This run uses the ASAP7 PDK with modified .lib files. The gates' delay, capacitance and power values were changed, so the results differ from those of the original ASAP7. The other PDK files (.lef, .gds, wire RC) are unchanged.

**src/rtl/reg_scoreboard.sv**
```systemverilog
// Register scoreboard: tracks in-flight writes to 16 general and 4 predicate registers and stalls decode on hazards.
// Define SCOREBOARD_BYPASS_EN to let a same-cycle writeback release its register for the hazard check.
module reg_scoreboard #(
    parameter int MAX_INFLIGHT = 6
) (
    input  logic        clk,
    input  logic        rst,
    input  logic        iss_valid,
    input  logic [3:0]  iss_rx,
    input  logic        iss_rx_en,
    input  logic [3:0]  iss_ry,
    input  logic        iss_ry_en,
    input  logic [1:0]  iss_px,
    input  logic [1:0]  iss_py,
    input  logic        iss_p_en,
    input  logic [1:0]  iss_pguard,
    input  logic        iss_pguard_en,
    input  logic [3:0]  iss_dst,
    input  logic [1:0]  iss_dst_kind,
    input  logic        wb_greg_valid,
    input  logic [3:0]  wb_greg_id,
    input  logic        wb_preg_valid,
    input  logic [1:0]  wb_preg_id,
    input  logic        flush,
    output logic        stall,
    output logic        fire,
    output logic [15:0] greg_busy,
    output logic [3:0]  preg_busy,
    output logic [2:0]  inflight
);

    localparam logic [2:0] MAX_CNT = 3'(MAX_INFLIGHT);

    logic [15:0] r_greg_busy;
    logic [3:0]  r_preg_busy;
    logic [2:0]  r_inflight;

    logic        w_kind_greg;
    logic        w_kind_preg;
    logic        w_wb_greg_hit;
    logic        w_wb_preg_hit;
    logic [15:0] w_greg_clr;
    logic [3:0]  w_preg_clr;
    logic [15:0] w_greg_set;
    logic [3:0]  w_preg_set;
    logic [15:0] w_greg_view;
    logic [3:0]  w_preg_view;
    logic        w_hazard;
    logic        w_full;
    logic [4:0]  w_sum;
    logic [2:0]  w_inflight_next;

    assign w_kind_greg = (iss_dst_kind == 2'b01);
    assign w_kind_preg = (iss_dst_kind == 2'b10);

    // Writebacks only count when they hit a register that is actually tracked as busy.
    assign w_wb_greg_hit = wb_greg_valid & r_greg_busy[wb_greg_id];
    assign w_wb_preg_hit = wb_preg_valid & r_preg_busy[wb_preg_id];
    assign w_greg_clr    = w_wb_greg_hit ? (16'h0001 << wb_greg_id) : 16'h0000;
    assign w_preg_clr    = w_wb_preg_hit ? (4'h1 << wb_preg_id) : 4'h0;

`ifdef SCOREBOARD_BYPASS_EN
    assign w_greg_view = r_greg_busy & ~w_greg_clr;
    assign w_preg_view = r_preg_busy & ~w_preg_clr;
`else
    assign w_greg_view = r_greg_busy;
    assign w_preg_view = r_preg_busy;
`endif

    assign w_hazard = (iss_rx_en & w_greg_view[iss_rx])
                    | (iss_ry_en & w_greg_view[iss_ry])
                    | (iss_p_en & (w_preg_view[iss_px] | w_preg_view[iss_py]))
                    | (iss_pguard_en & w_preg_view[iss_pguard])
                    | (w_kind_greg & w_greg_view[iss_dst])
                    | (w_kind_preg & w_preg_view[iss_dst[1:0]]);

    assign w_full = (r_inflight == MAX_CNT) & (w_kind_greg | w_kind_preg);

    assign stall = iss_valid & (w_hazard | w_full | flush);
    assign fire  = iss_valid & ~stall;

    assign w_greg_set = (fire & w_kind_greg) ? (16'h0001 << iss_dst) : 16'h0000;
    assign w_preg_set = (fire & w_kind_preg) ? (4'h1 << iss_dst[1:0]) : 4'h0;

    // Net occupancy change, clamped so a corrupted count can never wrap.
    always_comb begin
        w_sum = {2'b00, r_inflight}
              + {4'b0000, fire & (w_kind_greg | w_kind_preg)}
              - {4'b0000, w_wb_greg_hit}
              - {4'b0000, w_wb_preg_hit};
        w_inflight_next = w_sum[2:0];
        if (w_sum[4]) begin
            w_inflight_next = 3'd0;
        end else if (w_sum[3:0] > {1'b0, MAX_CNT}) begin
            w_inflight_next = MAX_CNT;
        end
    end

    // Set after clear so a fire and a writeback to the same register leave it busy.
    always_ff @(posedge clk or posedge rst) begin
        if (rst) begin
            r_greg_busy <= 16'h0000;
            r_preg_busy <= 4'h0;
            r_inflight  <= 3'd0;
        end else if (flush) begin
            r_greg_busy <= 16'h0000;
            r_preg_busy <= 4'h0;
            r_inflight  <= 3'd0;
        end else begin
            r_greg_busy <= (r_greg_busy & ~w_greg_clr) | w_greg_set;
            r_preg_busy <= (r_preg_busy & ~w_preg_clr) | w_preg_set;
            r_inflight  <= w_inflight_next;
        end
    end

    assign greg_busy = r_greg_busy;
    assign preg_busy = r_preg_busy;
    assign inflight  = r_inflight;

endmodule

```
**config.mk**
```make
export PLATFORM = asap7
export DESIGN_NAME = reg_scoreboard
export DESIGN_NICKNAME = d
export VERILOG_FILES = /design/src/rtl/reg_scoreboard.sv
export SDC_FILE = /design/constraint.sdc
export NUM_CORES = 1
export LEC_CHECK = 0
export BUFFER_PORTS_ARGS = -buffer_cell BUFx2_ASAP7_75t_R
export CAP_MARGIN = 20
export CORE_MARGIN = 0.5
export CORE_UTILIZATION = 50
export CORNER = TC
export CTS_CLUSTER_SIZE = 8
export DETAILED_ROUTE_END_ITERATION = 16
export PLACE_DENSITY = 0.72
export SLEW_MARGIN = 20
export SYNTH_ARGS = -nofsm -noshare
export SYNTH_HDL_FRONTEND = slang
export SYNTH_SLANG_ARGS = --single-unit
export TC_NLDM_LIB_FILES = /design/modified/asap7sc7p5t_AO_RVT_TT_nldm_211120.lib /design/modified/asap7sc7p5t_INVBUF_RVT_TT_nldm_220122.lib /design/modified/asap7sc7p5t_OA_RVT_TT_nldm_211120.lib /design/modified/asap7sc7p5t_SIMPLE_RVT_TT_nldm_211120.lib /design/modified/asap7sc7p5t_SEQ_RVT_TT_nldm_220123.lib
```
**constraint.sdc**
```tcl
# times in ps, capacitances in fF
create_clock -name clk -period 760 [get_ports clk]
set_clock_uncertainty 5 [all_clocks]
set_input_delay 114 -clock clk [delete_from_list [all_inputs] [get_ports clk]]
set_output_delay 114 -clock clk [all_outputs]
set_load 5 [all_outputs]
```
**asap7_excerpts/config.mk**
```make
# Some lines of asap7/config.mk
# The design's config.mk overrides what is set with ?=.
export DONT_USE_CELLS          = *x1p*_ASAP7* *xp*_ASAP7*
export DONT_USE_CELLS          += SDF* ICG*
export IO_PLACER_H             ?= M4
export IO_PLACER_V             ?= M5
export PLACE_DENSITY ?= 0.60
export MIN_ROUTING_LAYER       ?= M2
export MIN_CLK_ROUTING_LAYER   ?= M4
export MAX_ROUTING_LAYER       ?= M7
```
**asap7_excerpts/tech.lef**
```lef
# Some lines of asap7/lef/asap7_tech_1x_201209.lef
LAYER M2
  TYPE ROUTING ;
  DIRECTION HORIZONTAL ;
  WIDTH 0.018 ;
  PITCH 0.045 0.036 ;
END M2
LAYER M3
  TYPE ROUTING ;
  DIRECTION VERTICAL ;
  PITCH 0.036 ;
  WIDTH 0.018 ;
END M3
LAYER M4
  TYPE ROUTING ;
  DIRECTION HORIZONTAL ;
  PITCH 0.048 ;
  WIDTH 0.024 ;
END M4
LAYER M5
  TYPE ROUTING ;
  DIRECTION VERTICAL ;
  PITCH 0.048 ;
  WIDTH 0.024 ;
END M5
LAYER M6
  TYPE ROUTING ;
  DIRECTION HORIZONTAL ;
  PITCH 0.064 ;
  WIDTH 0.032 ;
END M6
LAYER M7
  TYPE ROUTING ;
  DIRECTION VERTICAL ;
  PITCH 0.064 ;
  WIDTH 0.032 ;
  TYPE ROUTING ;
  DIRECTION VERTICAL ;
END M7
# Some lines of asap7/lef/asap7sc7p5t_28_R_1x_220121a.lef
SITE asap7sc7p5t
  CLASS CORE ;
  SIZE 0.054 BY 0.270 ;
END asap7sc7p5t
```
**asap7_excerpts/setRC.tcl**
```tcl
# Some lines of asap7/setRC.tcl
# kohm/um and fF/um, for estimates until the routed wires are extracted.
set_layer_rc -layer M2 -resistance 4.62311E-02 -capacitance 1.84542E-01
set_layer_rc -layer M3 -resistance 3.63251E-02 -capacitance 1.53955E-01
set_layer_rc -layer M4 -resistance 2.03083E-02 -capacitance 1.89434E-01
set_layer_rc -layer M5 -resistance 1.93005E-02 -capacitance 1.71593E-01
set_layer_rc -layer M6 -resistance 1.18619E-02 -capacitance 1.76146E-01
set_layer_rc -layer M7 -resistance 1.25311E-02 -capacitance 1.47030E-01
set_wire_rc -signal -resistance 3.23151E-02 -capacitance 1.73323E-01
set_wire_rc -clock -resistance 5.13971E-02 -capacitance 1.44549E-01
```
**asap7_excerpts/modified/cells.lib**
```liberty
/* Modified .lib (not the original ASAP7 values) */
/* Excerpt of the modified library that the flow read. It holds, for a selection of cell families,
   the type with the most instances after synthesis (run 1). Some cells of the worst setup path
   after layout (run 1) are included. Delay tables are given for some arcs of that path, cut to the
   rows and columns near its slews and loads. Further tables are examples, with their first few
   index points only. Units and nominal conditions, the same in each file, are given once. Other
   cells, attributes and tables are omitted. */
/* /design/modified/asap7sc7p5t_AO_RVT_TT_nldm_211120.lib (modified) */
library (asap7sc7p5t_AO_RVT_TT_nldm_211120) {
  delay_model : table_lookup;
  capacitive_load_unit (1,ff);
  leakage_power_unit : "1pW";
  time_unit : "1ps";
  voltage_unit : "1V";
  input_threshold_pct_fall : 50;
  input_threshold_pct_rise : 50;
  nom_voltage : 0.7;
  output_threshold_pct_fall : 50;
  output_threshold_pct_rise : 50;
  slew_lower_threshold_pct_fall : 10;
  slew_lower_threshold_pct_rise : 10;
  slew_upper_threshold_pct_fall : 90;
  slew_upper_threshold_pct_rise : 90;
  lu_table_template (delay_template_7x7_x1) {
    variable_1 : input_net_transition;
    variable_2 : total_output_net_capacitance;
  }
  cell (AO21x1_ASAP7_75t_R) {
    area : 0.08748;
    leakage_power () {
      value : 298.479;
    }
    pin (Y) {
      direction : output;
      function : "(A1 * A2) + (B)";
      timing () {
        related_pin : "A1";
        timing_sense : positive_unate;
        timing_type : combinational;
        cell_rise (delay_template_7x7_x1) {
          index_1 ("5, 10, 20");
          index_2 ("0.72, 1.44");
          values ( \
            "18.0065, 21.5407", \
            "19.203, 22.7355", \
            "21.4007, 24.937" \
          );
        }
      }
    }
    pin (A1) {
      direction : input;
      capacitance : 0.756194;
    }
    pin (A2) {
      direction : input;
      capacitance : 0.775227;
    }
    pin (B) {
      direction : input;
      capacitance : 0.776202;
    }
  }
}
/* /design/modified/asap7sc7p5t_INVBUF_RVT_TT_nldm_220122.lib (modified) */
library (asap7sc7p5t_INVBUF_RVT_TT_nldm_211120) {
  lu_table_template (delay_template_7x7_x1) {
    variable_1 : input_net_transition;
    variable_2 : total_output_net_capacitance;
  }
  cell (BUFx2_ASAP7_75t_R) {
    area : 0.0729;
    leakage_power () {
      value : 377.9;
    }
    pin (Y) {
      direction : output;
      function : "A";
      timing () {
        related_pin : "A";
        timing_sense : positive_unate;
        timing_type : combinational;
        cell_rise (delay_template_7x7_x1) {
          index_1 ("5, 10, 20, 40, 80");
          index_2 ("1.44, 2.88, 5.76, 11.52, 23.04, 46.08");
          values ( \
            "23.652, 28.2827, 36.6273, 52.6027, 84.1426, 147.075", \
            "26.1347, 30.6682, 39.1656, 55.046, 86.5511, 149.491", \
            "30.6466, 35.2107, 43.5184, 59.3951, 90.9653, 153.906", \
            "38.1282, 42.8352, 51.2296, 67.1741, 98.6634, 161.581", \
            "48.2662, 53.1134, 61.5687, 77.5989, 109.163, 172.162" \
          );
        }
      }
    }
    pin (A) {
      direction : input;
      capacitance : 0.534279;
    }
  }
  cell (INVx1_ASAP7_75t_R) {
    area : 0.04374;
    leakage_power () {
      value : 118.177;
    }
    pin (Y) {
      direction : output;
      function : "!A";
      timing () {
        related_pin : "A";
        timing_sense : negative_unate;
        timing_type : combinational;
        cell_fall (delay_template_7x7_x1) {
          index_1 ("160, 320");
          index_2 ("1.44, 2.88, 5.76");
          values ( \
            "42.4849, 60.3371, 86.6705", \
            "55.0785, 79.6757, 116.046" \
          );
        }
      }
    }
    pin (A) {
      direction : input;
      capacitance : 0.68812;
    }
  }
}
/* /design/modified/asap7sc7p5t_OA_RVT_TT_nldm_211120.lib (modified) */
library (asap7sc7p5t_OA_RVT_TT_nldm_211120) {
  lu_table_template (delay_template_7x7_x1) {
    variable_1 : input_net_transition;
    variable_2 : total_output_net_capacitance;
  }
  power_lut_template (power_template_7x7_x1) {
    variable_1 : input_transition_time;
    variable_2 : total_output_net_capacitance;
  }
  cell (OA211x2_ASAP7_75t_R) {
    area : 0.11664;
    leakage_power () {
      value : 255.098;
    }
    pin (Y) {
      direction : output;
      function : "(A1 * B * C) + (A2 * B * C)";
      timing () {
        related_pin : "A1";
        timing_sense : positive_unate;
        timing_type : combinational;
        cell_rise (delay_template_7x7_x1) {
          index_1 ("5, 10");
          index_2 ("1.44, 2.88, 5.76");
          values ( \
            "23.9653, 27.7792, 34.147", \
            "25.2488, 29.0676, 35.4278" \
          );
        }
      }
      internal_power () {
        related_pin : "C";
        when : "(!A1 * A2 * B)";
        rise_power (power_template_7x7_x1) {
          index_1 ("5, 10");
          index_2 ("1.44, 2.88, 5.76");
          values ( \
            "0.268203, 0.277013, 0.288268", \
            "0.265394, 0.274402, 0.286431" \
          );
        }
      }
    }
    pin (A1) {
      direction : input;
      capacitance : 0.639401;
    }
    pin (A2) {
      direction : input;
      capacitance : 0.677149;
    }
    pin (B) {
      direction : input;
      capacitance : 0.515894;
    }
    pin (C) {
      direction : input;
      capacitance : 0.529835;
    }
  }
}
/* /design/modified/asap7sc7p5t_SIMPLE_RVT_TT_nldm_211120.lib (modified) */
library (asap7sc7p5t_SIMPLE_RVT_TT_nldm_211120) {
  lu_table_template (delay_template_7x7_x1) {
    variable_1 : input_net_transition;
    variable_2 : total_output_net_capacitance;
  }
  power_lut_template (power_template_7x7_x1) {
    variable_1 : input_transition_time;
    variable_2 : total_output_net_capacitance;
  }
  cell (AND3x1_ASAP7_75t_R) {
    area : 0.08748;
    leakage_power () {
      value : 247.87;
    }
    pin (Y) {
      direction : output;
      function : "(A * B * C)";
      timing () {
        related_pin : "C";
        timing_sense : positive_unate;
        timing_type : combinational;
        cell_fall (delay_template_7x7_x1) {
          index_1 ("80, 160");
          index_2 ("0.72, 1.44");
          values ( \
            "38.9083, 42.3203", \
            "50.6419, 54.3733" \
          );
        }
      }
    }
    pin (A) {
      direction : input;
      capacitance : 0.542575;
    }
    pin (B) {
      direction : input;
      capacitance : 0.508774;
    }
    pin (C) {
      direction : input;
      capacitance : 0.508107;
    }
  }
  cell (FAx1_ASAP7_75t_R) {
    area : 0.20412;
    leakage_power () {
      value : 613.226;
    }
    pin (CON) {
      direction : output;
      function : "(!A * !B) + (!A * !CI) + (!B * !CI)";
      timing () {
        related_pin : "A";
        timing_sense : negative_unate;
        timing_type : combinational;
        cell_rise (delay_template_7x7_x1) {
          index_1 ("5, 10");
          index_2 ("0.72, 1.44");
          values ( \
            "28.9497, 37.4419", \
            "31.3611, 39.9344" \
          );
        }
      }
    }
    pin (SN) {
      direction : output;
      function : "(A * B * !CI) + (A * !B * CI) + (!A * B * CI) + (!A * !B * !CI)";
    }
    pin (A) {
      direction : input;
      capacitance : 1.75388;
    }
    pin (B) {
      direction : input;
      capacitance : 1.91684;
    }
    pin (CI) {
      direction : input;
      capacitance : 1.43468;
    }
  }
  cell (NAND2x1_ASAP7_75t_R) {
    area : 0.08748;
    leakage_power () {
      value : 244.511;
    }
    pin (Y) {
      direction : output;
      function : "(!A) + (!B)";
      timing () {
        related_pin : "A";
        timing_sense : negative_unate;
        timing_type : combinational;
        cell_rise (delay_template_7x7_x1) {
          index_1 ("5, 10");
          index_2 ("0.72, 1.44");
          values ( \
            "9.85825, 12.6742", \
            "11.4879, 14.3963" \
          );
        }
      }
      internal_power () {
        related_pin : "B";
        rise_power (power_template_7x7_x1) {
          index_1 ("5, 10");
          index_2 ("0.72, 1.44");
          values ( \
            "0.191956, 0.199592", \
            "0.184404, 0.190387" \
          );
        }
      }
    }
    pin (A) {
      direction : input;
      capacitance : 1.34665;
    }
    pin (B) {
      direction : input;
      capacitance : 1.34685;
    }
  }
  cell (NOR2x1_ASAP7_75t_R) {
    area : 0.08748;
    leakage_power () {
      value : 152.637;
    }
    pin (Y) {
      direction : output;
      function : "(!A * !B)";
    }
    pin (A) {
      direction : input;
      capacitance : 1.41192;
    }
    pin (B) {
      direction : input;
      capacitance : 1.43422;
    }
  }
  cell (NOR3x2_ASAP7_75t_R) {
    area : 0.2916;
    pin (Y) {
      direction : output;
      function : "(!A * !B * !C)";
      timing () {
        related_pin : "C";
        timing_sense : negative_unate;
        timing_type : combinational;
        cell_rise (delay_template_7x7_x1) {
          index_1 ("80, 160");
          index_2 ("1.44, 2.88, 5.76, 11.52");
          values ( \
            "28.739, 33.9367, 43.2458, 59.6926", \
            "33.3211, 40.2986, 52.02, 71.837" \
          );
        }
      }
    }
    pin (A) {
      direction : input;
      capacitance : 3.75462;
    }
    pin (B) {
      direction : input;
      capacitance : 3.67184;
    }
    pin (C) {
      direction : input;
      capacitance : 3.38721;
    }
  }
  cell (OR3x1_ASAP7_75t_R) {
    area : 0.08748;
    leakage_power () {
      value : 186.706;
    }
    pin (Y) {
      direction : output;
      function : "(A) + (B) + (C)";
    }
    pin (A) {
      direction : input;
      capacitance : 0.644745;
    }
    pin (B) {
      direction : input;
      capacitance : 0.602838;
    }
    pin (C) {
      direction : input;
      capacitance : 0.603149;
    }
  }
  cell (OR4x1_ASAP7_75t_R) {
    area : 0.10206;
    pin (Y) {
      direction : output;
      function : "(A) + (B) + (C) + (D)";
      timing () {
        related_pin : "B";
        timing_sense : positive_unate;
        timing_type : combinational;
        cell_fall (delay_template_7x7_x1) {
          index_1 ("10, 20, 40");
          index_2 ("2.88, 5.76, 11.52");
          values ( \
            "51.0923, 63.343, 85.2345", \
            "53.5004, 65.7607, 87.6368", \
            "58.6813, 70.9279, 92.755" \
          );
        }
      }
    }
    pin (A) {
      direction : input;
      capacitance : 0.649831;
    }
    pin (B) {
      direction : input;
      capacitance : 0.601522;
    }
    pin (C) {
      direction : input;
      capacitance : 0.597077;
    }
    pin (D) {
      direction : input;
      capacitance : 0.618283;
    }
  }
  cell (TIEHIx1_ASAP7_75t_R) {
    area : 0.04374;
    leakage_power () {
      value : 1.76243;
    }
    pin (H) {
      direction : output;
      function : "1";
    }
  }
  cell (XOR2x2_ASAP7_75t_R) {
    area : 0.16038;
    leakage_power () {
      value : 502.519;
    }
    pin (Y) {
      direction : output;
      function : "(A * !B) + (!A * B)";
      timing () {
        related_pin : "A";
        timing_sense : positive_unate;
        timing_type : combinational;
        when : "!B";
        cell_rise (delay_template_7x7_x1) {
          index_1 ("5, 10");
          index_2 ("1.44, 2.88");
          values ( \
            "22.6214, 26.4579", \
            "23.806, 27.6399" \
          );
        }
      }
    }
    pin (A) {
      direction : input;
      capacitance : 0.994504;
    }
    pin (B) {
      direction : input;
      capacitance : 1.04979;
    }
  }
}
/* /design/modified/asap7sc7p5t_SEQ_RVT_TT_nldm_220123.lib (modified) */
library (asap7sc7p5t_SEQ_RVT_TT_nldm_220123) {
  lu_table_template (delay_template_7x7) {
    variable_1 : input_net_transition;
    variable_2 : total_output_net_capacitance;
  }
  power_lut_template (passive_power_template_7x1) {
    variable_1 : input_transition_time;
  }
  cell (DFFASRHQNx1_ASAP7_75t_R) {
    area : 0.37908;
    leakage_power () {
      value : 732.93;
    }
    pin (QN) {
      direction : output;
      function : "IQN";
      timing () {
        related_pin : "CLK";
        timing_sense : non_unate;
        timing_type : rising_edge;
        cell_rise (delay_template_7x7) {
          index_1 ("5, 10");
          index_2 ("0.72, 1.44, 2.88");
          values ( \
            "80.519, 88.662, 102.053", \
            "83.2268, 91.3671, 104.767" \
          );
        }
      }
    }
    pin (CLK) {
      direction : input;
      capacitance : 0.444383;
      internal_power () {
        when : "(!D * !RESETN * !SETN * !QN)";
        rise_power (passive_power_template_7x1) {
          index_1 ("5, 10, 20");
          values ( \
            "0.371149, 0.36711, 0.360327" \
          );
        }
      }
    }
    pin (D) {
      direction : input;
      capacitance : 0.539212;
    }
    pin (RESETN) {
      direction : input;
      capacitance : 0.710198;
    }
    pin (SETN) {
      direction : input;
      capacitance : 1.03627;
    }
    ff (IQN,IQNN) {
      clear : "!SETN";
      clocked_on : "CLK";
      next_state : "!D";
      preset : "!RESETN";
    }
  }
}
```
# results with the modified .lib
== After elaboration in Yosys (flattened, before gate mapping) ==
Cells that the tools add are included.
Operators by class
  magnitude comparators: 10
  equality and inequality tests: 3
  multiplexer cells: 27
  shift-type cells: 4
  bitwise operators: 30
  add/subtract/negate cells: 3
Operator list (count)
  2-to-1 mux 16 bit: 3
  left shift 1 x 4 -> 16 bit, first input constant: 2
  less-than comparator 4 x 5 -> 1 bit, second input constant: 4
  AND 16 bit: 1
  binary-select mux 1 bit (select 4 bit): 4
  inverter 16 bit: 1
  OR 16 bit: 1
  less-than comparator 2 x 3 -> 1 bit, second input constant: 5
  AND 1 bit: 14
  2-to-1 mux 4 bit: 3
  binary-select mux 1 bit (select 2 bit): 5
  2-to-1 mux 1 bit: 9
  2-to-1 mux 3 bit: 3
  OR 1 bit: 9
  left shift 1 x 2 -> 4 bit, first input constant: 2
  subtractor 4 x 1 -> 5 bit: 1
  subtractor 5 x 1 -> 5 bit: 1
  adder 3 x 1 -> 4 bit: 1
  AND 4 bit: 1
  greater-than comparator 4 x 3 -> 1 bit, second input constant: 1
  inverter 4 bit: 1
  OR 4 bit: 1
  == test 3 bit, second input constant: 1
  == test 2 x 1 -> 1 bit, second input constant: 1
  other kinds (2): 2
Storage, ports and cells
  bits in registers: 23
  output and inout port bits: 25

== Longest topological paths before layout ==
Gate-level depths: netlist (run 1).
  depth in word-level cells: 21
  gate-level depth with buffers: 12

== Worst setup path before layout (run 1) ==
Ideal clock, no wire load.
  kind: input to register
  start point: in wb_greg_id[1]
  end point: reg r_inflight[0] (netlist: inflight[0])
  path slack: 66.9 ps
  data arrival time: 646.3 ps
  required time: 713.2 ps
  buffers on the path: 2
  setup time: 41.8 ps
  cell stages on the path: 11
  cell sequence: BUFx2 BUFx2 NOR2x1 AO221x1 OA211x2 OAI21x1 FAx1 OR5x1 NOR2x1 OR4x1 AND5x1
Between the ends
  cells in the longest elaborated chain, start to end: 9
Ends and longest elaborated chain
  start, declared: RTL line 21  | input logic [3:0] wb_greg_id,
  binary-select mux 1 bit (select 4 bit) (*): RTL line 57  | assign w_wb_greg_hit = wb_greg_valid & r_greg_busy[wb_greg_id];
  2-to-1 mux 1 bit (not written as such) (*): RTL line 57
  AND 1 bit (*): RTL line 57
  subtractor 4 x 1 -> 5 bit (*): RTL line 89  | - {4'b0000, w_wb_greg_hit}
  subtractor 5 x 1 -> 5 bit (*): RTL line 90  | - {4'b0000, w_wb_preg_hit};
  greater-than comparator 4 x 3 -> 1 bit: RTL line 94  | end else if (w_sum[3:0] > {1'b0, MAX_CNT}) begin
  2-to-1 mux 3 bit: RTL line 94
  2-to-1 mux 3 bit (*): RTL line 92  | if (w_sum[4]) begin
  2-to-1 mux 3 bit (*): RTL line 105  | end else if (flush) begin
  end signal, assigned: RTL line 112  | r_inflight <= w_inflight_next;
  end, declared: RTL line 36  | logic [2:0] r_inflight;
Every way passes the cells marked *; elsewhere a longest branch is shown, timed or not. The select of a mux whose other input is x is not followed.

== Worst setup path in the final report (run 1) ==
  start point: in iss_dst[1]
  end point: out fire
Between the ends
  cells in the longest elaborated chain, start to end: 10
  elaborated cells on any way between the ends: 13
Ends and longest elaborated chain
  start, declared: RTL line 18  | input logic [3:0] iss_dst,
  binary-select mux 1 bit (select 4 bit): RTL line 74  | | (w_kind_greg & w_greg_view[iss_dst])
  2-to-1 mux 1 bit (not written as such): RTL line 74
  AND 1 bit: RTL line 74
  OR 1 bit: RTL line 74
  OR 1 bit (*): RTL line 75  | | (w_kind_preg & w_preg_view[iss_dst[1:0]]);
  OR 1 bit (*) (2 in series): RTL line 79  | assign stall = iss_valid & (w_hazard | w_full | flush);
  AND 1 bit (*): RTL line 79
  inverter 1 bit (*): RTL line 80  | assign fire = iss_valid & ~stall;
  AND 1 bit (*): RTL line 80
  end, declared: RTL line 26  | output logic fire,
Marks and branches as above.

== Use of the excerpt's cells after synthesis (run 1) ==
Cells by type
  INVx1: count 45, total area 1.968 µm²
  NAND2x1: count 39, total area 3.412 µm²
  OA211x2: count 25, total area 2.916 µm²
  DFFASRHQNx1: count 23, total area 8.719 µm²
  AO21x1: count 19, total area 1.662 µm²
  OR3x1: count 15, total area 1.312 µm²
  AND3x1: count 13, total area 1.137 µm²
  BUFx2: count 13, total area 0.948 µm²
  OR4x1: count 11, total area 1.123 µm²
  NOR2x1: count 7, total area 0.612 µm²
  NOR3x2: count 1, total area 0.292 µm²
  FAx1: count 1, total area 0.204 µm²
  XOR2x2: count 1, total area 0.160 µm²
  TIEHIx1: count 1, total area 0.044 µm²
  other types (23): count 94, total area 10.702 µm²
  all cells: count 308, total area 35.211 µm²

== Worst setup path after layout (run 1), arc by arc ==
With extracted wires. A load is pins plus wire; the timer also models wire resistance, so a delay can differ from the table's value at that load.
Launch
  kind: input to output
  arrival at the input port: 114.0 ps
Arcs
  BUFx2: pins A to Y, transitions rise to rise, input wire delay 0.0 ps, slew at the input 0.1 ps, output load 24.18 fF, cell delay 82.3 ps, arrival at the output 196.3 ps
  INVx1: pins A to Y, transitions rise to fall, input wire delay 3.6 ps, slew at the input 161.2 ps, output load 4.55 fF, cell delay 75.5 ps, arrival at the output 275.4 ps
  AND3x1: pins C to Y, transitions fall to fall, input wire delay 0.2 ps, slew at the input 94.8 ps, output load 0.68 fF, cell delay 40.9 ps, arrival at the output 316.5 ps
  OR4x1: pins D to Y, transitions fall to fall, input wire delay 0.0 ps, slew at the input 12.0 ps, output load 0.85 fF, cell delay 43.0 ps, arrival at the output 359.6 ps
  AND4x1: pins C to Y, transitions fall to fall, input wire delay 0.1 ps, slew at the input 16.5 ps, output load 0.84 fF, cell delay 23.2 ps, arrival at the output 382.9 ps
  OR4x1: pins B to Y, transitions fall to fall, input wire delay 0.1 ps, slew at the input 11.4 ps, output load 9.63 fF, cell delay 77.3 ps, arrival at the output 460.3 ps
  NOR3x2: pins C to Y, transitions fall to rise, input wire delay 2.0 ps, slew at the input 86.3 ps, output load 4.78 fF, cell delay 40.6 ps, arrival at the output 502.9 ps
  BUFx2: pins A to Y, transitions rise to rise, input wire delay 0.4 ps, slew at the input 48.6 ps, output load 5.28 fF, cell delay 51.8 ps, arrival at the output 555.0 ps
End of the path
  data arrival time: 555.7 ps
  required time: 641.0 ps
  path slack: 85.3 ps

# results with the modified .lib
==> results of run 1 <==
[kinds of logic after synthesis]
group | count (synthesis) | share of synthesized area, %
xor+xnor | 1 | 0.4555
simple gates | 115 | 30.52
compound gates | 96 | 31.47
other cells | 1 | 0.1242
buf+inv | 71 | 12.09
fa+ha+maj | 1 | 0.5797
flops | 23 | 24.76
[worst paths after layout]
| path | to | startpoint | cells past startpoint |
|---|---|---|---|
| worst max-delay path | fire | iss_dst[1] | 8 |
| worst min-delay path | inflight[2] | rst | 2 |
| worst max register to register | inflight[0] | greg_busy[6] | 10 |
| worst min register to register | greg_busy[4] | greg_busy[4] | 2 |
| max in group asynchronous | greg_busy[4] | rst | 3 |
| min in group clk | greg_busy[8] | iss_dst[0] | 3 |
[layout by cell type, fill, tap and decap left out, types with 2 or more instances in the layout]
cell,count
INVx1,45
NAND2x1,39
OR4x1,11
OA21x2,11
INVx2,3
BUFx3,4
OR3x1,15
AOI211x1,4
AND3x1,13
AO22x1,7
AO21x1,19
OAI21x1,11
TIEHIx1,23
NOR2x1,7
OA222x2,2
OR2x2,12
BUFx2,64
AO21x2,4
AO32x2,4
AO32x1,5
AO221x1,2
AND2x2,6
AND4x2,2
DFFASRHQNx1,23
AND4x1,5
OA211x2,25
[critical path: stages]
cell    delay, ps
BUFx2          82
INVx1          76
AND3x1         41
OR4x1          43
AND4x1         23
OR4x1          77
NOR3x2         41
BUFx2          52
[area by class of cell]
type / count / share of cell area (%)
Multi-Input combinational cell: 213 / 54.01
Tie cell: 23 / 2.449
Timing Repair Buffer: 66 / 12.14
Tap cell: 60 / 4.258
Inverter: 48 / 5.216
Clock buffer: 4 / 0.7097
Sequential cell: 23 / 21.22
[sequential cells by signal, summed over array words and instances, names as in the netlist]
register and count:
greg_busy 16, preg_busy 4, inflight 3
[through the flow]
stage | worst slack, ps | utilization (%)
after CTS | 89.31 | 61.00
after global routing | 73.18 | 61.00
after global placement | 56.07 | 60.17
final | 85.33 | 61.00
after detailed placement | 42.53 | 60.56
after floorplan | 66.94 | -
[power by group through the flow]
stage	combinational (mW)	sequential, mW	clock, mW
global placement	0.0338	0.0291	0
global route	0.0361	0.0279	0.0183
floorplan	0.0283	0.0289	0
detailed placement	0.0346	0.0291	0
finish	0.0347	0.0279	0.0172
CTS	0.0346	0.0279	0.0175
[routing by layer]
layer / up-vias / global-route usage (%) / wire [um] / part of all wire [%]
M5: 0 / 1.701 / 22 / 2.7
M3: 203 / 23.13 / 404 / 50
M7: - / 0 / 0 / 0
M4: 51 / 2.381 / 72 / 9.0
M1: 1202 / - / - / -
M2: 1696 / 27.78 / 305 / 38
M6: 0 / 0 / 0 / 0
==> results.toml, run 1 <==
[global_routing]
grt_pass1_wl_um = 1284
grt_max_degree = 24
grt_pass1_vias = 2845
grt_usage_pct = 11.38
grt_overflow_total = 0

[final_layout]
syn2layout_area_growth_pct = 16.69
final_layout_size_suffix_gt1_share_pct = 38.20
multi_input_area_um2 = 22.19
num-nets-final = 415
fill_cells = 439
seqCellArea_um2 = 8.719
final_cell_area_um2 = 41.09
final_cells = 437
diodes = 0

[clock_network]
cts_root_buf = "BUFx2"
clock_sinks = 23
postCtsSetupBuffers = 0
cts_tree = "done"
clock_tree.htree_level_count = 1
holdBufCountCts = 0
clk_latency_ps = 68
ctsResizeCount = 0
clockBufferDepth = 2
clkSlewWorstSetupHoldPaths_ps = 50
numCtsBuffers = 3

[timing]
tightest_slew_ps = 161.5
whs_ps = 30.35
min_period_ps = 674.7
slew_headroom_pct = 49.52
final-max-slew-violation-count = 0
setup_viol = 0
finalSetupTns_ps = 0
rsz0062_at_grt = "no"
fmax_mhz = 1482
fin_crit_sh_pct = 88.77
hold_viol_final = 0

[pwr]
p_leak_nw = 74.24
p_sw_mw = 0.02955
p_sw_share_pct = 37.03
seq_power_share_pct = 35.0
p_clk_share_pct = 21.5
comb_power_share_pct = 43.5
p_int_mw = 0.05017
peakVddDrop_v = 0.0007015
fin_total_pwr_mw = 0.07979
powerDensity_nw_per_um2 = 1942

[die]
core_um2 = 67.36
io-pin-count = 61
row_count = 30
die_h_um = 9.391
die_w_um = 9.391
die-area_um2 = 88.19
start_util_pct = 52.27

[synthesis]
yosys_warnings = 1
synth.most_common_cell = "INVx1"
yosys-top-cells-count = "INVx1, NAND2x1, OA211x2"
postSynthAreaPerCell_um2 = 0.1143
async_flop_share_pct = 100.0
ys_seq_area_share_pct = 24.76
synthCells = 308
ys.flop_type = "DFFASRHQNx1"
ys_types = 37
syn-cell-area_um2 = 35.21
yosys.area.top_type = "DFFASRHQNx1"
synth-seq-cells = 23
synth_top_area_share_pct = 24.76
synthTopCellsByArea = "DFFASRHQNx1, NAND2x1, OA211x2, INVx1, AO21x1"

[worst_setup_path]
crit_arrival_ps = 556
path_class = "input port to output port"
startpoint_type = "input port"
path_max_fanout = 23
cp.required_ps = 641
reg2reg_slack_ps = 90
worst_setup_path_end_kind = "output port"

[drt]
drt-wirelength-per-cell_um = 1.840
drt_iter0_drc = 79
wl_um = 804
drc_errors = 0
drtPass1Iterations = 3
vias_per_cell = 7.213
ant_nets = 0
via_count = 3152

[placed_design]
port-buffer-count = 60
routabilityCongestion = 0.5762
place_area_um2 = 40.79
dp.final_hpwl_um = 663.5
dp_cells = 433

[hold_path]
min_path_type = "input port to asynchronous set/reset pin"

[job]
max_cap_viol_count = 0

[status]
status = "complete, no violations"
Note: power is estimated with default switching activity, not from simulation.
==> run 2, diff against run 1 <==
CORE_ASPECT_RATIO = 1.75   (was default)
# results with the modified .lib
==> run 2 against run 1 <==
Against the previous run:
- clock power up 25%
- non-clock buffer count increased by 2
- die area grew 0.75%
- register-to-register slack worse by 5 ps
- worst setup slack got worse by 0.082 ps
- final area increased by 2.1%
- critical endpoint is now inflight[0]
- highest routed layer unchanged
==> results.toml, run 2 (same netlist as run 1, synthesis figures left out) <==
[clock_network]
postCtsSetupBuffers = 0
clkSlewWorstSetupHoldPaths_ps = 33
cts_root_buf = "BUFx4"
clk_latency_ps = 75
cts_tree = "done"
clockBufferDepth = 2
clock_sinks = 23
clock_tree.htree_level_count = 1
numCtsBuffers = 3
ctsResizeCount = 0
holdBufCountCts = 0

[worst_setup_path]
r2r.worst_path.cells = 10
worst_setup_path_end_kind = "flip-flop"
crit_start = "greg_busy[6]"
path_class = "flip-flop to flip-flop"
r2r-end = "inflight[0]"
reg2reg_slack_ps = 85
path_max_fanout = 6
cp.required_ps = 804
startpoint_type = "flip-flop"
crit_arrival_ps = 719
r2r-start = "greg_busy[6]"

[final_layout]
final_cells = 459
syn2layout_area_growth_pct = 19.17
diodes = 0
layout_common_cells = "BUFx2, INVx1, NAND2x1, OA211x2"
final_common_cell = "BUFx2"
num-nets-final = 417
final_layout_size_suffix_gt1_share_pct = 38.52
largest_reg_flops = 16

[global_routing]
grt_usage_pct = 12.35
grt_max_degree = 24
use_m3_pct = 29.11
grt_pass1_wl_um = 1367
m4_usage_pct = 1.828
grt_overflow_total = 0
busiest_layer = "M3"
grt_pass1_vias = 3006
grt_use_m2_pct = 24.08

[placed_design]
port-buffer-count = 60
dp_slack_ps = 42.40
dp.final_hpwl_um = 706.2
dp_cells = 455
routabilityCongestion = 0.5941

[die]
start_util_pct = 52.05
die_w_um = 7.343
die-area_um2 = 88.85
row_count = 40
die_h_um = 12.10
core_um2 = 67.65
io-pin-count = 61

[hold_path]
min_path_type = "input port to asynchronous set/reset pin"

[pwr]
powerDensity_nw_per_um2 = 2022
peakVddDrop_v = 0.0006908
p_leak_nw = 75.49

[status]
status = "complete, no violations"

[timing]
min_period_ps = 674.7
post-route-worst-setup-slack_ps = 85.25
fin_crit_sh_pct = 88.78
slew_headroom_pct = 50.52
finalSetupTns_ps = 0
setup_viol = 0
fmax_mhz = 1482
rsz0062_at_grt = "no"
hold_viol_final = 0
final-max-slew-violation-count = 0
tightest_slew_ps = 158.3

[job]
max_cap_viol_count = 0

[drt]
vias_per_cell = 6.867
ant_nets = 0
drc_errors = 0
wl_um = 861
drtPass1Iterations = 4
via_count = 3152
drt-wirelength-per-cell_um = 1.876
drt_iter0_drc = 125
[run 2: changes by cell type in the layout (fill, tap and decap cells not counted), sizes merged]
cell  change
BUF       +2
[run 2: worst max-delay path by stage]
| stage | to | slack (ps) | cells after the start |
|---|---|---|---|
| final | inflight[0] | 85 | 10 |
| after global routing | inflight[0] | 68 | 10 |
| after CTS | inflight[0] | 92 | 10 |
| after detailed placement | inflight[0] | 42 | 12 |
| after global placement | inflight[0] | 54 | 12 |
| after floorplan | inflight[0] | 67 | 11 |
[run 2: per-stage QoR]
step	total power [mW]	hold WS [ps]	instance area [um2]	util, %
global route	0.08731	34.02	41.96	62.03
global placement	0.06348	111.3	41.29	61.03
finish	0.08486	32.67	41.96	62.03
CTS	0.08515	32.91	41.96	62.03
detailed placement	0.06419	111.2	41.58	61.47
floorplan	0.05716	107.9	36.17	-
[run 2: layer usage]
metal | share of wire, % | vias up | wire length [um]
M3 | 58 | 186 | 497
M2 | 31 | 1737 | 271
M7 | 0 | - | 0
M5 | 3.1 | 0 | 27
M6 | 0 | 0 | 0
M1 | - | 1205 | -
M4 | 7.4 | 24 | 64
[run 2: final cells by class]
class / instances / area (um2)
Inverter: 48 / 2.143
Fill cell: 435 / 25.69
Tap cell: 80 / 2.333
Timing Repair Buffer: 68 / 5.190
Clock buffer: 4 / 0.3791
Tie cell: 23 / 1.006
Multi-Input combinational cell: 213 / 22.19
Sequential cell: 23 / 8.719
[run 2: power by group]
group	internal, mW	switching [mW]	total, mW
clock	0.0111	0.0104	0.0215
sequential	0.0276	0.000412	0.0280
combinational	0.0160	0.0193	0.0353
[run 2: worst max-delay path, cell delays in order (launching register included)]
cell,delay (ps)
DFFASRHQNx1,137
INVx1,55
AO221x1,46
AO21x1,21
OA211x2,29
OAI21x1,15
FAx1,149
OR5x1,81
NOR2x1,34
OR4x1,28
AND5x1,48
==> run 3, diff against run 2 <==
ABC_AREA = 1   (was default)
PLACE_DENSITY = 0.71   (was 0.72)
# results with the modified .lib
==> run 3 against run 2 <==
Against the previous run:
- global-route usage decreased by 0.87 points
- worst setup slack improved by 37 ps
- non-clock buffer count decreased by 6
- highest routed layer unchanged
==> results.toml, run 3 <==
[hold_path]
min_path_type = "input port to asynchronous set/reset pin"

[synthesis]
ys_seq_area_share_pct = 21.18
ys_types = 34
synth-seq-cells = 23
async_flop_share_pct = 100.0
synthCells = 349
syn-cell-area_um2 = 41.17
yosys-top-cells-count = "AOI21x1, OAI21x1, OR3x1"
yosys.area.top_type = "DFFASRHQNx1"
synth_top_area_share_pct = 21.18
postSynthAreaPerCell_um2 = 0.1180
ys.flop_type = "DFFASRHQNx1"
yosys_warnings = 1
synthTopCellsByArea = "DFFASRHQNx1, AOI21x1, OAI21x1, OR3x1, NAND2x1"

[worst_setup_path]
r2r.worst_path.cells = 11
r2r-end = "inflight[2]"
worst_setup_path_end_kind = "flip-flop"
crit_arrival_ps = 683
cp.required_ps = 805
reg2reg_slack_ps = 122
path_max_fanout = 5
crit_start = "greg_busy[10]"
startpoint_type = "flip-flop"
path_class = "flip-flop to flip-flop"
r2r-start = "greg_busy[10]"

[timing]
fmax_mhz = 1567
final-max-slew-violation-count = 0
post-route-worst-setup-slack_ps = 121.8
finalSetupTns_ps = 0
hold_viol_final = 0
tightest_slew_ps = 197.3
fin_crit_sh_pct = 83.97
setup_viol = 0
rsz0062_at_grt = "no"
slew_headroom_pct = 38.35
min_period_ps = 638.2

[drt]
drtPass1Iterations = 3
ant_nets = 0
wl_m2_um = 277
via_count = 3338
vias_per_cell = 6.584
wl_um = 927
wl_m4_um = 74
drt_iter0_drc = 52
wl_m3_um = 552
drt-wirelength-per-cell_um = 1.828
drc_errors = 0

[clock_network]
clkSlewWorstSetupHoldPaths_ps = 35
clock_sinks = 23
cts_tree = "done"
postCtsSetupBuffers = 0
numCtsBuffers = 3
clk_latency_ps = 76
clock_tree.htree_level_count = 1
ctsResizeCount = 0
clockBufferDepth = 2
holdBufCountCts = 0
cts_root_buf = "BUFx4"

[die]
die-area_um2 = 102.2
start_util_pct = 50.94
die_h_um = 13.00
die_w_um = 7.859
io-pin-count = 61
row_count = 44
core_um2 = 80.83

[global_routing]
grt_pass1_wl_um = 1417
grt_overflow_total = 0
grt_pass1_vias = 3138
grt_max_degree = 24
grt_usage_pct = 11.49

[pwr]
seq_power_share_pct = 31.2
p_sw_share_pct = 40.66
fin_total_pwr_mw = 0.09635
p_clk_share_pct = 23.3
p_leak_nw = 83.24
p_sw_mw = 0.03918
comb_power_share_pct = 45.5
powerDensity_nw_per_um2 = 2043
p_int_mw = 0.05709
peakVddDrop_v = 0.0007652

[final_layout]
final_layout_size_suffix_gt1_share_pct = 31.74
diodes = 0
final_common_cell = "BUFx2"
num-nets-final = 457
largest_reg_flops = 16
syn2layout_area_growth_pct = 14.55
layout_common_cells = "BUFx2, OAI21x1, AOI21x1, OR3x1, NAND2x1"

[status]
status = "complete, no violations"

[placed_design]
dp.final_hpwl_um = 736.2
routabilityCongestion = 0.5217
dp_slack_ps = 79.99
port-buffer-count = 60

[job]
max_cap_viol_count = 0
## run 3: cell types whose count changed in the layout (fill, tap and decap cells not counted), moves of 10 or more
cell     previous run  this run
AND3x1             13         1
AO21x1             19         4
AOI21x1             0        43
INVx1              45        31
INVx2               3        21
OA211x2            25         0
OAI21x1            11        43
OR2x2              12         0
OR3x1              15        42
OR4x1              11         1
## run 3: layout make-up
type / count / area (um2)
Tie cell: 23 / 1.006
Timing Repair Buffer: 62 / 4.549
Inverter: 55 / 2.872
Multi-Input combinational cell: 252 / 27.08
Sequential cell: 23 / 8.719
Clock buffer: 4 / 0.3791
Fill cell: 516 / 33.67
Tap cell: 88 / 2.566
## run 3: worst max path at each step
stage          cells past startpoint  slack (ps)     endpoint
3_3_place_gp                      13          92  inflight[2]
5_1_grt                           11         106  inflight[0]
4_1_cts                           11         123  inflight[2]
3_5_place_dp                      13          80  inflight[2]
6_report                          11         122  inflight[2]
2_1_floorplan                     12          37  inflight[2]
## run 3: power groups by stage
stage	Combinational (mW)	Clock (mW)	Sequential [mW]
floorplan	0.0383	0	0.0309
global placement	0.0435	0	0.0311
detailed placement	0.0438	0	0.0311
CTS	0.0439	0.0226	0.0300
global route	0.0455	0.0237	0.0301
finish	0.0439	0.0224	0.0301
## run 3: per-layer routing
layer	GRT usage (%)	share of wire [%]
M7	0	0
M6	0	0
M5	2.525	2.5
M4	0.9330	8.0
M3	28.42	60
M2	22.37	30
## run 3: logic make-up (layout without fill, tap and decap cells)
kind of cell / count (synthesis) / in the layout / share of synthesized area, %
compound gates: 125 / 125 / 35.45
xor+xnor: 7 / 7 / 2.727
fa+ha+maj: 1 / 1 / 0.4958
buf+inv: 73 / 121 / 12.96
flops: 23 / 23 / 21.18
other cells: 1 / 23 / 0.1062
simple gates: 119 / 119 / 27.09
## run 3: metrics by stage
stage          cells  utilization [%]  area [um2]  hold WS [ps]
2_1_floorplan    371                -       42.14         123.5
3_3_place_gp     503            57.88       46.79         121.0
4_1_cts          507            58.35       47.17         55.90
3_5_place_dp     503            57.88       46.79         119.1
6_report         507            58.35       47.17         55.75
5_1_grt          507            58.35       47.17         57.60
## run 3: worst max-delay path: stages (launching register included)
cell         delay, ps
DFFASRHQNx1        120
INVx2               51
AO22x1              43
AO221x1             34
OA21x2              23
OA21x2              17
OAI21x1             23
FAx1               148
INVx1               62
NAND3x1             37
XOR2x2              34
AOI21x1             12
